## src/rtl/bcd_pkg.sv

```systemverilog
// rtl/bcd_pkg.sv - shared types and sizing helper for the sequential binary-to-BCD converter
package bcd_pkg;

    typedef enum logic [1:0] {
        IDLE,
        SHIFT,
        FINISH
    } state_t;

    typedef logic [3:0] digit_t;

    // Smallest digit count d such that 10^d > 2^width.
    function automatic int min_digits(input int width);
        longint unsigned pow10;
        longint unsigned limit;
        int              d;
        pow10 = 64'd1;
        limit = 64'd1 << width;
        d     = 0;
        while (pow10 <= limit) begin
            pow10 = pow10 * 64'd10;
            d     = d + 1;
        end
        return d;
    endfunction

endpackage

```

## src/rtl/module_binary_to_bcd_seq_digit_adjust.sv

```systemverilog
// rtl/module_binary_to_bcd_seq_digit_adjust.sv - double-dabble add-3 correction for one BCD digit
module module_bcd_digit_adjust
    import bcd_pkg::*;
(
    input  digit_t din,
    output digit_t dout
);

    assign dout = (din >= 4'd5) ? din + 4'd3 : din;

endmodule

```

## src/rtl/module_binary_to_bcd_seq.sv

```systemverilog
// rtl/module_binary_to_bcd_seq.sv - one-bit-per-clock binary-to-BCD converter; BCD_SIGNED_EN enables two's-complement input
module module_binary_to_bcd_seq
    import bcd_pkg::*;
#(
    parameter int WIDTH  = 16,
    parameter int DIGITS = 5
) (
    input  logic                  CLK,
    input  logic                  RST_N,
    input  logic                  START,
    input  logic [WIDTH-1:0]      ENTRADA,
    output logic                  BUSY,
    output logic                  DONE,
    output logic [4*DIGITS-1:0]   BCD,
    output logic                  NEG
);

    localparam int CW = $clog2(WIDTH + 1);
    localparam int BW = 4 * DIGITS;
    localparam logic [CW-1:0] CNT_INIT = CW'(WIDTH);
    localparam logic [CW-1:0] CNT_ONE  = CW'(1);

    if (WIDTH < 4 || WIDTH > 32) begin : g_width_check
        $error("WIDTH must be in 4..32");
    end
    if (DIGITS < min_digits(WIDTH)) begin : g_digits_check
        $error("DIGITS too small to hold 2^WIDTH");
    end

    state_t            state_q, state_d;
    logic [CW-1:0]     cnt_q, cnt_d;
    logic [WIDTH-1:0]  op_q, op_d;
    logic [BW-1:0]     work_q, work_d;
    logic [BW-1:0]     bcd_q, bcd_d;
    logic              busy_q, busy_d;
    logic              done_q, done_d;

    logic [BW-1:0]     work_adj;
    logic [WIDTH-1:0]  capture_mag;

    for (genvar g = 0; g < DIGITS; g++) begin : g_adjust
        module_bcd_digit_adjust u_adjust (
            .din  (work_q[4*g +: 4]),
            .dout (work_adj[4*g +: 4])
        );
    end

`ifdef BCD_SIGNED_EN
    // Negating the most negative value wraps to itself, which read unsigned is 2^(WIDTH-1).
    assign capture_mag = ENTRADA[WIDTH-1] ? -ENTRADA : ENTRADA;
`else
    assign capture_mag = ENTRADA;
`endif

    always_comb begin
        state_d = state_q;
        cnt_d   = cnt_q;
        op_d    = op_q;
        work_d  = work_q;
        bcd_d   = bcd_q;
        busy_d  = busy_q;
        done_d  = 1'b0;
        case (state_q)
            IDLE: begin
                if (START) begin
                    op_d    = capture_mag;
                    work_d  = '0;
                    cnt_d   = CNT_INIT;
                    busy_d  = 1'b1;
                    state_d = SHIFT;
                end
            end
            SHIFT: begin
                {work_d, op_d} = {work_adj, op_q} << 1;
                cnt_d = (cnt_q != '0) ? cnt_q - CNT_ONE : '0;
                if (cnt_q <= CNT_ONE) begin
                    state_d = FINISH;
                end
            end
            FINISH: begin
                bcd_d   = work_q;
                done_d  = 1'b1;
                busy_d  = 1'b0;
                state_d = IDLE;
            end
            default: begin
                state_d = IDLE;
            end
        endcase
    end

    always_ff @(posedge CLK or negedge RST_N) begin
        if (!RST_N) begin
            state_q <= IDLE;
            cnt_q   <= '0;
            op_q    <= '0;
            work_q  <= '0;
            bcd_q   <= '0;
            busy_q  <= 1'b0;
            done_q  <= 1'b0;
        end else begin
            state_q <= state_d;
            cnt_q   <= cnt_d;
            op_q    <= op_d;
            work_q  <= work_d;
            bcd_q   <= bcd_d;
            busy_q  <= busy_d;
            done_q  <= done_d;
        end
    end

`ifdef BCD_SIGNED_EN
    logic sign_q, sign_d;
    logic neg_q, neg_d;

    always_comb begin
        sign_d = sign_q;
        neg_d  = neg_q;
        if (state_q == IDLE && START) begin
            sign_d = ENTRADA[WIDTH-1];
        end
        if (state_q == FINISH) begin
            neg_d = sign_q;
        end
    end

    always_ff @(posedge CLK or negedge RST_N) begin
        if (!RST_N) begin
            sign_q <= 1'b0;
            neg_q  <= 1'b0;
        end else begin
            sign_q <= sign_d;
            neg_q  <= neg_d;
        end
    end

    assign NEG = neg_q;
`else
    assign NEG = 1'b0;
`endif

    assign BUSY = busy_q;
    assign DONE = done_q;
    assign BCD  = bcd_q;

endmodule

```

## config.mk

```make
export PLATFORM = ihp-sg13g2
export DESIGN_NAME = module_binary_to_bcd_seq
export DESIGN_NICKNAME = d
export VERILOG_FILES = /design/src/rtl/bcd_pkg.sv /design/src/rtl/module_binary_to_bcd_seq_digit_adjust.sv /design/src/rtl/module_binary_to_bcd_seq.sv
export SDC_FILE = /design/constraint.sdc
export NUM_CORES = 1
export LEC_CHECK = 0
export BUFFER_PORTS_ARGS = -buffer_cell sg13g2_buf_2
export CAP_MARGIN = 25
export CORE_UTILIZATION = 30
export DETAILED_ROUTE_END_ITERATION = 8
export GPL_TIMING_DRIVEN = 0
export HOLD_SLACK_MARGIN = 0.06
export PLACE_DENSITY = 0.55
export SLEW_MARGIN = 20
export SYNTH_ARGS = -nofsm -noshare
export SYNTH_HDL_FRONTEND = slang
export SYNTH_SLANG_ARGS = --single-unit
```

## constraint.sdc

```tcl
create_clock -name CLK -period 1.8 [get_ports CLK]
set_input_delay 0.36 -clock CLK [delete_from_list [all_inputs] [get_ports CLK]]
set_output_delay 0.36 -clock CLK [all_outputs]
set_load 0.02 [all_outputs]
```

# ---- Word level (Yosys, flattened, before mapping)
# Index checks and enable logic that the tools add are counted.
dict set report op_classes {
  muxes 18
  n_lt_le_gt_ge 6
  eq_ne 4
  n_reduce_logical 7
  addsub 6
}
# cell n
set ops {}
lappend ops {{case mux 20 bit (2 select lines)} 1}
lappend ops {{case mux 16 bit (2 select lines)} 1}
lappend ops {{greater-or-equal comparator 4 x 3 -> 1 bit, second input constant} 5}
lappend ops {{2-to-1 mux 20 bit} 1}
lappend ops {{adder 4 x 2 -> 4 bit, second input constant} 4}
lappend ops {{2-to-1 mux 16 bit} 1}
lappend ops {{2-to-1 mux 4 bit} 4}
lappend ops {{2-to-1 mux 5 bit} 2}
lappend ops {{case mux 5 bit (2 select lines)} 1}
lappend ops {{AND reduction 2 bit} 3}
lappend ops {{<= comparator 5 x 1 -> 1 bit, second input constant} 1}
lappend ops {{nonzero test 5 bit} 1}
lappend ops {{subtractor 5 x 1 -> 5 bit, second input constant} 1}
lappend ops {{2-to-1 mux 2 bit} 2}
lappend ops {{!= test 2 bit, second input constant} 2}
lappend ops {{case mux 2 bit (2 select lines)} 1}
lappend ops {{nonzero test 2 bit} 2}
lappend ops {{adder 3 x 2 -> 3 bit, second input constant} 1}
lappend ops {{2-to-1 mux 3 bit} 1}
lappend ops {{equality test 2 x 1 -> 1 bit, second input constant} 1}
lappend ops {{equality test 2 bit, second input constant} 1}
lappend ops {{logical NOT 2 bit} 1}
lappend ops {{2-to-1 mux 1 bit} 2}
lappend ops {{case mux 1 bit (2 select lines)} 1}
dict set report word_totals {
  input_bits 19
  wordCells 48
  output_inout_bits 23
  reg_bits 65
}

# ---- Longest topological paths before layout
# Gate-level depths: netlist of the first run.
dict set report depth {
  depth_word 3
  ltp_mapped 6
  mapped_depth_nobuf 4
}

# ---- Cells and area by module
# From an unflattened synthesis of the first run, not the netlist that was laid out.
dict set report unflattened {
  cells_unflattened 289
  hier_area_um2 5816.7
}
# mod area_per_inst_um2 n_inst cells_each seq_area_each_um2
set modules_own_cells {}
lappend modules_own_cells {module_binary_to_bcd_seq 5100.2 1 224 3184.3}
lappend modules_own_cells {module_bcd_digit_adjust 143.3 5 13 0.0}

# ---- Worst setup path before layout of the first run
# OpenSTA, ideal clock, no wires.
dict set report synth_path {
  path_kind {input to register}
  startpoint {in START}
  endpoint {reg work_q[14]}
  required_time_ps 1672
  setup_time_ps 128
  n_path_buf 2
  stages 6
  arrival_time_ps 828
  path_slack_ps 844
  path_cell_list {nor2_2 -> or2_1 -> buf_8 -> buf_8 -> nand2_1 -> o21ai_1}
}
dict set report synth_between {
  elab_chain_len 2
}
# item line_no
set synth_lines {}
lappend synth_lines {{start: declaration} module_binary_to_bcd_seq.sv:10} ;# input logic START,
lappend synth_lines {{!= test 2 bit (no source line)} -}
lappend synth_lines {{AND reduction 2 bit (no source line)} -}
lappend synth_lines {{end signal: assignment} module_binary_to_bcd_seq.sv:105} ;# work_q <= work_d;
lappend synth_lines {{end: declaration} module_binary_to_bcd_seq.sv:33} ;# logic [BW-1:0] work_q, work_d;
# No other way between the ends.
# A chain may end at the register's enable or synchronous reset.

# ---- Worst setup path in the final report of the first run
dict set report layout_path {
  startpoint {reg state_q[0]}
  endpoint {reg op_q[0]}
}
dict set report layout_between {
  elab_chain_len 3
  elab_cells_between_ends 6
  classes_between {2 x eq/ne; 1 x mux; 3 x reduce/logical}
}
# item line_no
set layout_lines {}
lappend layout_lines {{start: declaration} module_binary_to_bcd_seq.sv:30} ;# state_t state_q, state_d;
lappend layout_lines {{start signal: assignment} module_binary_to_bcd_seq.sv:102} ;# state_q <= state_d;
lappend layout_lines {{equality test 2 x 1 -> 1 bit / logical NOT 2 bit (equally long branches)} module_binary_to_bcd_seq.sv:63} ;# case (state_q)
lappend layout_lines {{nonzero test 2 bit (no source line) / != test 2 bit (equally long branches)} -}
lappend layout_lines {{AND reduction 2 bit (no source line)} -}
lappend layout_lines {{end signal: assignment} module_binary_to_bcd_seq.sv:104} ;# op_q <= op_d;
lappend layout_lines {{end: declaration} module_binary_to_bcd_seq.sv:32} ;# logic [WIDTH-1:0] op_q, op_d;
# Several ways; a longest one is shown, not always the timed one.

==> flow_metrics.py, run 1 <==
metrics = {
    "floorplanning": {
        "die_area_um2": 29390,
        "pin_count": 42,
        "core_area_um2": 17970,
        "rows": 35,
        "taps": 0,
        "die_h_um": 171.4,
        "die-width_um": 171.4,
        "start_util_pct": 31.08,
    },
    "setup_path": {
        "path_buf_inv": 5,
        "crit_path_max_fanout": 8,
        "crit_arrival_ps": 1700,
        "cp_cell_sequence": "nor2_2 -> or2_1 -> buf_8 -> buf_1 -> buf_16 -> buf_1 -> a22oi_1 -> inv_1",
        "reg2regPathDepth": 8,
        "slowest_delay_ps": 270,
        "crit_path_frequent_cell": "buf_1",
        "cp.required_ps": 2010,
        "crit_path_end_kind": "flip-flop",
        "path_depth": 8,
        "slowest_stage": "buf_1",
        "critPathLaunchType": "flip-flop",
        "path_class": "reg -> reg",
        "crit_family": "buffers and inverters",
    },
    "power_and_ir_drop": {
        "power.leakage_nw": 750.6,
        "power.density_nw_per_um2": 890.7,
        "irDropWorstVdd_uv": 7386,
    },
    "global_routing": {
        "grt_pass1_vias": 2541,
        "grt_util_all_layers_pct": 5.227,
        "grt_max_degree": 17,
        "grt_first_pass_wirelength_mm": 16.91,
        "antenna_found_initial": 0,
        "gr-total-overflow": 0,
    },
    "clock_tree": {
        "path_clk_slew_ps": 30,
        "holdBufCountCts": 0,
        "clockRootBuffer": "buf_4",
        "cts_resized": 0,
        "h-tree-depth": 4,
        "cts_buffer_depth": 2,
        "cts.sinks": 65,
        "cts_setup_buffers": 0,
        "cts_made_buffers": 17,
        "worstSkewPairLatency_ps": 330,
        "cts_tree": "built",
    },
    "final_layout": {
        "layout.nets": 393,
        "antenna_cells": 0,
        "seq_area_um2": 3184,
        "syn2layout_area_growth_pct": 17.97,
        "multi_input_area_um2": 2039,
        "fillers": 1138,
        "layout-drive-gt1-share_pct": 19.64,
    },
    "timing": {
        "tightest_slew_ps": 371.5,
        "hold_viol_final": 0,
        "setup_violations": 0,
        "fin_crit_sh_pct": 82.39,
        "slew_headroom_pct": 85.18,
        "finalSetupTns_ps": 0,
        "fmax_mhz": 674.3,
        "drv_fanout": 1,
        "timing.hold.ws_ps": 217.5,
        "drv_slew": 0,
        "finalClockSkew_ps": 4.539,
        "rsz0062_at_grt": "false",
        "layout_min_cycle_time_ps": 1483,
    },
    "routing": {
        "ant_nets": 0,
        "wirelength_mm": 10.36,
        "drc": 0,
        "wl_metal2_mm": 5.315,
        "avgViaCountPerCell": 5.992,
        "wl_metal3_mm": 4.921,
        "wl_per_cell_um": 26.77,
        "drtIter0Drc": 147,
        "wl_metal4_um": 124,
        "dr.pass1.iters": 4,
        "route.vias.total": 2319,
    },
    "min_path": {
        "hold_class": "in -> reg",
        "hold_depth": 3,
    },
    "yosys": {
        "yosys_warnings": 1,
        "synth_cells": 292,
        "syn_nets": 311,
        "synth_cell_type_count": 27,
        "syn_area_um2": 5585,
        "ys_ff_latch": 65,
        "syn-mean-instance-area_um2": 19.13,
        "ys_seq_area_share_pct": 57.02,
    },
    "place": {
        "io_buffer_count": 40,
        "dp_hpwl_mm": 7.709,
        "gp_congestion": 0.4790,
    },
    "run_status": {
        "violations": "fanout limit",
        "status": "complete, but fails checks",
    },
    "job": {
        "max_cap_viol_count": 0,
    },
}
synthesized netlist by cell type (all sizes together):
library cell  number  area share, %
nand3              5           0.81
o21ai             40            6.5
nor4               2           0.78
tielo              1           0.13
nand3b             1           0.23
xnor2              4            1.0
a21oi             21            3.4
and2              16            2.6
nor2b              2           0.39
or2                7            1.1
or4                1           0.26
a21o               6            1.4
inv               12            1.2
buf               15            5.2
nor3              12            1.9
nor2              15            2.1
a22oi              8            1.6
mux2              23            7.5
dfrbpq            65             57
nand2             28            3.6
nand2b             8            1.3
stage by stage:
step           instance area, µm²  instances  power (mW)  utilization [%]  setup slack [ps]
4_1_cts                      6588        387       5.919            36.66             300.9
3_5_place_dp                 6115        355       4.779            34.02             104.3
5_1_grt                      6588        387       6.221            36.66             193.9
3_3_place_gp                 5948        332       4.671            33.09             346.3
2_1_floorplan                5585        292       4.204                -             843.9
6_report                     6588        387       5.868            36.66             317.1
cell type report:
| type | instances | share of cell area [%] |
|---|---|---|
| sequential | 65 | 48.33 |
| multi-input combinational | 199 | 30.96 |
| timing repair buffer | 63 | 8.042 |
| clock buffer | 17 | 5.949 |
| buffer | 15 | 4.379 |
| clock inverter | 15 | 1.239 |
| inverter | 12 | 0.9915 |
| tie | 1 | 0.1102 |
worst reg2reg max path: cells and delay by family (launching register included):
family          cells  stage delay [ps]
compound gates      1              130
flops               1              220
simple gates        2              280
buf+inv             5              750
layout by cell type (no fill, tap or decap), drive strengths merged, types with 2 or more instances in the layout:
cell type  instances
nand3              5
dfrbpq            65
nor3              12
a22oi              8
or2                7
mux2              23
and2              16
a21o               6
nand2b             8
inv               27
o21ai             40
nor2              15
nand2             28
buf               95
a21oi             21
nor4               2
xnor2              4
nor2b              2
worst paths after layout:
kind	slack, ps	end	startpoint
worst max-delay path	320	op_q[0]	state_q[0]
worst max register to register	320	op_q[0]	state_q[0]
worst min-delay path	220	op_q[0]	ENTRADA[0]
worst min register to register	280	BCD[2]	BCD[2]
max in group asynchronous	830	op_q[3]	RST_N
min in group asynchronous	360	BCD[9]	RST_N
cells by family (layout without fill, tap and decap cells):
family / Yosys count / in the layout / share of synthesized area (%)
simple gates: 97 / 97 / 15.17
xor+xnor: 4 / 4 / 1.040
compound gates: 75 / 75 / 12.83
flops: 65 / 65 / 57.02
other cells: 1 / 1 / 0.1300
buf+inv: 27 / 122 / 6.336
mux: 23 / 23 / 7.473
power breakdown:
part | internal (mW) | total [mW] | switching [mW]
Combinational | 0.858 | 1.73 | 0.873
Sequential | 2.72 | 3.01 | 0.284
Clock | 0.694 | 1.13 | 0.435
Total | 4.27 | 5.87 | 1.59
flip-flops by register name, indices dropped and copies added, names as in the netlist:
name / cells
cnt_q: 5
DONE: 1
state_q: 2
op_q: 16
BUSY: 1
BCD: 20
work_q: 20
per-layer routing:
metal	share of wire (%)	up-vias	global-route usage, %
Metal1	-	1238	-
Metal2	51	1052	12.08
Metal3	47	29	9.088
Metal4	1.2	0	0
Metal5	0	-	0
Note: power is estimated with default switching activity, not from simulation.
==> run 2: changes to the inputs <==
--- a/config.mk
+++ b/config.mk
@@ -11,7 +11,7 @@
 export DETAILED_ROUTE_END_ITERATION = 8
 export GPL_TIMING_DRIVEN = 0
 export HOLD_SLACK_MARGIN = 0.06
-export PLACE_DENSITY = 0.55
+export PLACE_DENSITY = 0.57
 export SLEW_MARGIN = 20
 export SYNTH_ARGS = -nofsm -noshare
 export SYNTH_HDL_FRONTEND = slang
==> constraint.sdc (replaced) <==
create_clock -name CLK -period 1.25 [get_ports CLK]
set_input_delay 0.25 -clock CLK [delete_from_list [all_inputs] [get_ports CLK]]
set_output_delay 0.25 -clock CLK [all_outputs]
set_load 0.02 [all_outputs]
==> flow_metrics.py, run 2 (synthesized netlist as in run 1, its figures left out) <==
metrics = {
    "run_status": {
        "status": "complete, but fails checks",
        "violations": "fanout limit",
    },
    "timing": {
        "fin_crit_sh_pct": 89.73,
        "tightest_slew_ps": 349.3,
        "finalClockSkew_ps": 10.72,
        "finalSetupTns_ps": 0,
        "slew_headroom_pct": 86.07,
        "drv_fanout": 1,
        "drv_slew": 0,
        "setup_ws_ps": 128.4,
        "hold_viol_final": 0,
        "timing.hold.ws_ps": 120.3,
        "rsz0062_at_grt": "false",
        "fmax_mhz": 891.6,
        "layout_min_cycle_time_ps": 1122,
        "setup_violations": 0,
    },
    "routing": {
        "drc": 0,
        "drtIter0Drc": 83,
        "wirelength_mm": 10.44,
        "ant_nets": 0,
        "dr.pass1.iters": 4,
        "wl_per_cell_um": 26.77,
        "route.vias.total": 2350,
        "avgViaCountPerCell": 6.026,
    },
    "job": {
        "max_cap_viol_count": 0,
    },
    "final_layout": {
        "multi_input_area_um2": 2039,
        "layout_commonest_cell": "dfrbpq_1",
        "layout.nets": 396,
        "design_area_um2": 6637,
        "finalNonFillerCells": 390,
        "seq_area_um2": 3184,
        "layout-drive-gt1-share_pct": 21.28,
        "final_cell_mix": "65 x dfrbpq_1, 49 x buf_2, 40 x o21ai_1",
        "syn2layout_area_growth_pct": 18.84,
        "final_util_pct": 36.93,
        "antenna_cells": 0,
        "fillers": 1159,
    },
    "power_and_ir_drop": {
        "power.leakage_nw": 742.8,
        "irDropWorstVdd_uv": 8386,
        "pwr-share-comb_pct": 29.9,
        "clkPwrFrac_pct": 19.1,
        "p_seq_share_pct": 51.1,
        "power.switching_mw": 2.286,
        "power.density_nw_per_um2": 1278,
        "p_total_mw": 8.482,
        "p_int_mw": 6.196,
        "p_sw_share_pct": 26.95,
    },
    "place": {
        "io_buffer_count": 40,
        "numPlacedInstances": 355,
        "dpl_worst_slack_ps": -339.3,
        "gp_congestion": 0.4789,
        "dp_hpwl_mm": 7.769,
        "dpl_cell_area_um2": 6115,
    },
    "floorplanning": {
        "taps": 0,
        "die_area_um2": 29390,
        "pin_count": 42,
        "start_util_pct": 31.08,
        "core_area_um2": 17970,
        "die-width_um": 171.4,
        "rows": 35,
        "die_h_um": 171.4,
    },
    "clock_tree": {
        "worstSkewPairLatency_ps": 340,
        "path_clk_slew_ps": 30,
        "cts.sinks": 65,
        "clockRootBuffer": "buf_4",
        "h-tree-depth": 4,
        "cts_made_buffers": 17,
        "cts_buffer_depth": 2,
        "cts_tree": "built",
    },
    "setup_path": {
        "crit_path_end_kind": "flip-flop",
        "cp_cell_sequence": "nand2b_1 -> buf_4 -> buf_8 -> buf_1 -> nor3_1 -> o21ai_1 -> nand2_1",
        "crit_family": "buffers and inverters",
        "cp.required_ps": 1470,
        "slowest_delay_ps": 250,
        "path_buf_inv": 3,
        "critPathLaunchType": "flip-flop",
        "crit_arrival_ps": 1340,
        "path_class": "reg -> reg",
        "slowest_stage": "dfrbpq_1",
        "crit_path_max_fanout": 8,
    },
    "global_routing": {
        "antenna_found_initial": 0,
        "grt_util_all_layers_pct": 5.104,
        "grt_pass1_vias": 2444,
        "gr-total-overflow": 0,
        "grt_first_pass_wirelength_mm": 16.20,
        "grt_max_degree": 17,
    },
    "min_path": {
        "hold_class": "in -> reg",
    },
}
run 2: cell types whose count changed in the layout (fill, tap and decap cells not counted), sizes merged:
cell and delta:
buf +2, dlygate4sd3 +1
run 2: cell type report:
| class | count | area share, % |
|---|---|---|
| buffer | 15 | 4.347 |
| clock inverter | 15 | 1.230 |
| timing repair buffer | 66 | 8.721 |
| clock buffer | 17 | 5.905 |
| sequential | 65 | 47.98 |
| multi-input combinational | 199 | 30.73 |
| tie | 1 | 0.1093 |
| inverter | 12 | 0.9841 |
run 2: worst register-to-register path, delay by kind of cell (launching register included):
family	cells	stage delay [ps]
AO/OA/AOI/OAI	1	90
AND/OR/NAND/NOR	3	260
flip-flops	1	250
buffers and inverters	3	410
run 2: final timing paths:
kind	start	end	slack (ps)	depth (start not counted)
max	state_q[1]	work_q[11]	130	7
min	ENTRADA[12]	op_q[12]	120	3
max reg2reg	state_q[1]	work_q[11]	130	7
min reg2reg	op_q[10]	op_q[10]	280	2
max in group asynchronous	RST_N	op_q[2]	400	4
min in group asynchronous	RST_N	work_q[17]	280	2
run 2: power groups by stage:
stage	clock (mW)	combinational, mW	sequential [mW]
floorplan	0	1.68	4.37
global placement	0	2.38	4.34
detailed placement	0	2.52	4.37
CTS	1.66	2.56	4.34
global route	1.76	2.80	4.42
finish	1.62	2.53	4.33
run 2: repair_timing:
action                     CTS  global route
hold buffers                 0             1
hold endpoints to repair     0             1
setup endpoints to repair   25            22
setup buffers                1             1
gates resized for setup      5             3
pin swaps                    0             1
run 2: routing by layer:
layer   GRT usage [%]  routed length, µm  vias up
Metal3          8.557               4791       40
Metal5              0                  0        -
Metal2          12.20               5452     1071
Metal1              -                  -     1239
Metal4              0                197        0
==> run 3: changes to the inputs <==
--- a/config.mk
+++ b/config.mk
@@ -7,7 +7,9 @@
 export LEC_CHECK = 0
 export BUFFER_PORTS_ARGS = -buffer_cell sg13g2_buf_2
 export CAP_MARGIN = 25
+export CORE_MARGIN = 24
 export CORE_UTILIZATION = 30
+export CTS_BUF_LIST = sg13g2_buf_4 sg13g2_buf_8
 export DETAILED_ROUTE_END_ITERATION = 8
 export GPL_TIMING_DRIVEN = 0
 export HOLD_SLACK_MARGIN = 0.06
==> constraint.sdc (replaced) <==
create_clock -name CLK -period 1.25 [get_ports CLK]
set_input_delay 0.0625 -clock CLK [delete_from_list [all_inputs] [get_ports CLK]]
set_output_delay 0.0625 -clock CLK [all_outputs]
set_load 0.02 [all_outputs]
==> flow_metrics.py, run 3 (synthesized netlist as in run 1, its figures left out) <==
metrics = {
    "timing": {
        "layout_min_cycle_time_ps": 1157,
        "rsz0062_at_grt": "false",
        "hold_viol_final": 0,
        "drv_slew": 0,
        "timing.hold.ws_ps": 195.5,
        "tightest_slew_ps": 353.0,
        "finalClockSkew_ps": 3.651,
        "drv_fanout": 1,
        "fin_crit_sh_pct": 92.58,
        "slew_headroom_pct": 85.92,
        "fmax_mhz": 864.1,
        "setup_violations": 0,
    },
    "routing": {
        "drc": 0,
        "ant_nets": 0,
        "wirelength_mm": 11.11,
        "drtIter0Drc": 58,
        "route.vias.total": 2455,
        "avgViaCountPerCell": 6.017,
        "dr.pass1.iters": 4,
        "wl_metal3_mm": 5.031,
        "wl_per_cell_um": 27.23,
        "wl_metal4_um": 154,
        "wl_metal2_mm": 5.923,
    },
    "run_status": {
        "violations": "fanout limit",
        "status": "complete, but fails checks",
    },
    "global_routing": {
        "grt_pass1_vias": 2533,
        "antenna_found_initial": 0,
        "grt_max_degree": 17,
        "grt_first_pass_wirelength_mm": 17.09,
        "gr-total-overflow": 0,
        "grt_util_all_layers_pct": 4.629,
    },
    "clock_tree": {
        "cts_tree": "built",
        "cts_buffer_depth": 2,
        "cts.sinks": 65,
        "worstSkewPairLatency_ps": 330,
        "clockRootBuffer": "buf_4",
        "path_clk_slew_ps": 30,
        "h-tree-depth": 4,
        "cts_made_buffers": 17,
    },
    "floorplanning": {
        "core_area_um2": 18040,
        "die-width_um": 184.4,
        "die_area_um2": 34020,
        "pin_count": 42,
        "die_h_um": 184.4,
        "start_util_pct": 30.97,
        "taps": 0,
        "rows": 35,
    },
    "setup_path": {
        "critPathLaunchType": "flip-flop",
        "path_class": "reg -> reg",
        "crit_path_max_fanout": 8,
        "crit_path_end_kind": "flip-flop",
        "cp.required_ps": 1450,
        "crit_arrival_ps": 1360,
    },
    "place": {
        "dpl_cell_area_um2": 6115,
        "io_buffer_count": 40,
        "gp_congestion": 0.4831,
        "dp_hpwl_mm": 8.154,
    },
    "final_layout": {
        "design_area_um2": 6913,
        "antenna_cells": 0,
        "layout_commonest_cell": "dfrbpq_1",
        "fillers": 1142,
        "syn2layout_area_growth_pct": 23.78,
        "layout-drive-gt1-share_pct": 20.34,
        "final_cell_mix": "65 x dfrbpq_1, 49 x buf_2, 40 x o21ai_1",
        "multi_input_area_um2": 2039,
        "seq_area_um2": 3184,
        "layout.nets": 414,
    },
    "job": {
        "max_cap_viol_count": 0,
    },
    "min_path": {
        "hold_class": "in -> async",
    },
    "power_and_ir_drop": {
        "power.leakage_nw": 738.8,
        "power.density_nw_per_um2": 1239,
        "irDropWorstVdd_uv": 10410,
    },
}
-- run 3: cell count changes in the layout (fill, tap and decap cells not counted) --
cell           previous run  this run
buf_1                    19        21
dlygate4sd3_1             1        17
-- run 3: what timing repair did --
item	CTS	global route
endpoints found under the setup margin	25	20
gates resized for setup	7	1
hold endpoints to repair	19	0
hold buffers	17	0
setup buffers	1	3
pin swaps	0	1
-- run 3: critical path: stages (launching register included) --
cell      delay (ps)
dfrbpq_1         260
nand2b_1         110
buf_4            130
buf_2            110
buf_1            200
a21oi_1          120
o21ai_1           90
-- run 3: path summary, 6_finish.rpt --
| check | start | endpoint | slack (ps) | cells past startpoint |
|---|---|---|---|---|
| max | state_q[1] | op_q[15] | 90 | 6 |
| min reg2reg | op_q[10] | op_q[10] | 280 | 2 |
| min in group CLK | op_q[10] | op_q[10] | 280 | 2 |
| max reg2reg | state_q[1] | op_q[15] | 90 | 6 |
| max in group asynchronous | RST_N | BCD[10] | 470 | 5 |
| min | RST_N | work_q[2] | 200 | 3 |
-- run 3: power by group --
part | switching, mW | total (mW) | internal, mW
Clock | 0.630 | 1.63 | 1.00
Sequential | 0.407 | 4.33 | 3.92
Combinational | 1.30 | 2.60 | 1.31
Total | 2.33 | 8.56 | 6.23
-- run 3: metrics by stage --
stage	setup TNS (ps)	power [mW]	setup slack [ps]	cells	util, %
after floorplan	0	6.054	428.0	292	-
after global placement	0	6.721	99.45	332	32.98
after detailed placement	-4654	6.904	-249.3	355	33.90
after CTS	0	8.615	15.87	405	38.20
after global routing	0	9.047	7.688	408	38.33
final	0	8.562	92.71	408	38.33
-- run 3: final cells by class --
class,count,share of cell area [%]
clock inverter,15,1.181
buffer,15,4.173
inverter,12,0.9449
timing repair buffer,84,12.36
sequential,65,46.06
tie,1,0.1050
clock buffer,17,5.669
multi-input combinational,199,29.50
-- run 3: per-layer routing --
metal	vias to the layer above	part of all wire, %	track usage (%)
Metal1	1273	-	-
Metal2	1152	53	11.54
Metal3	30	45	7.423
Metal4	0	1.4	0
Metal5	-	0	0
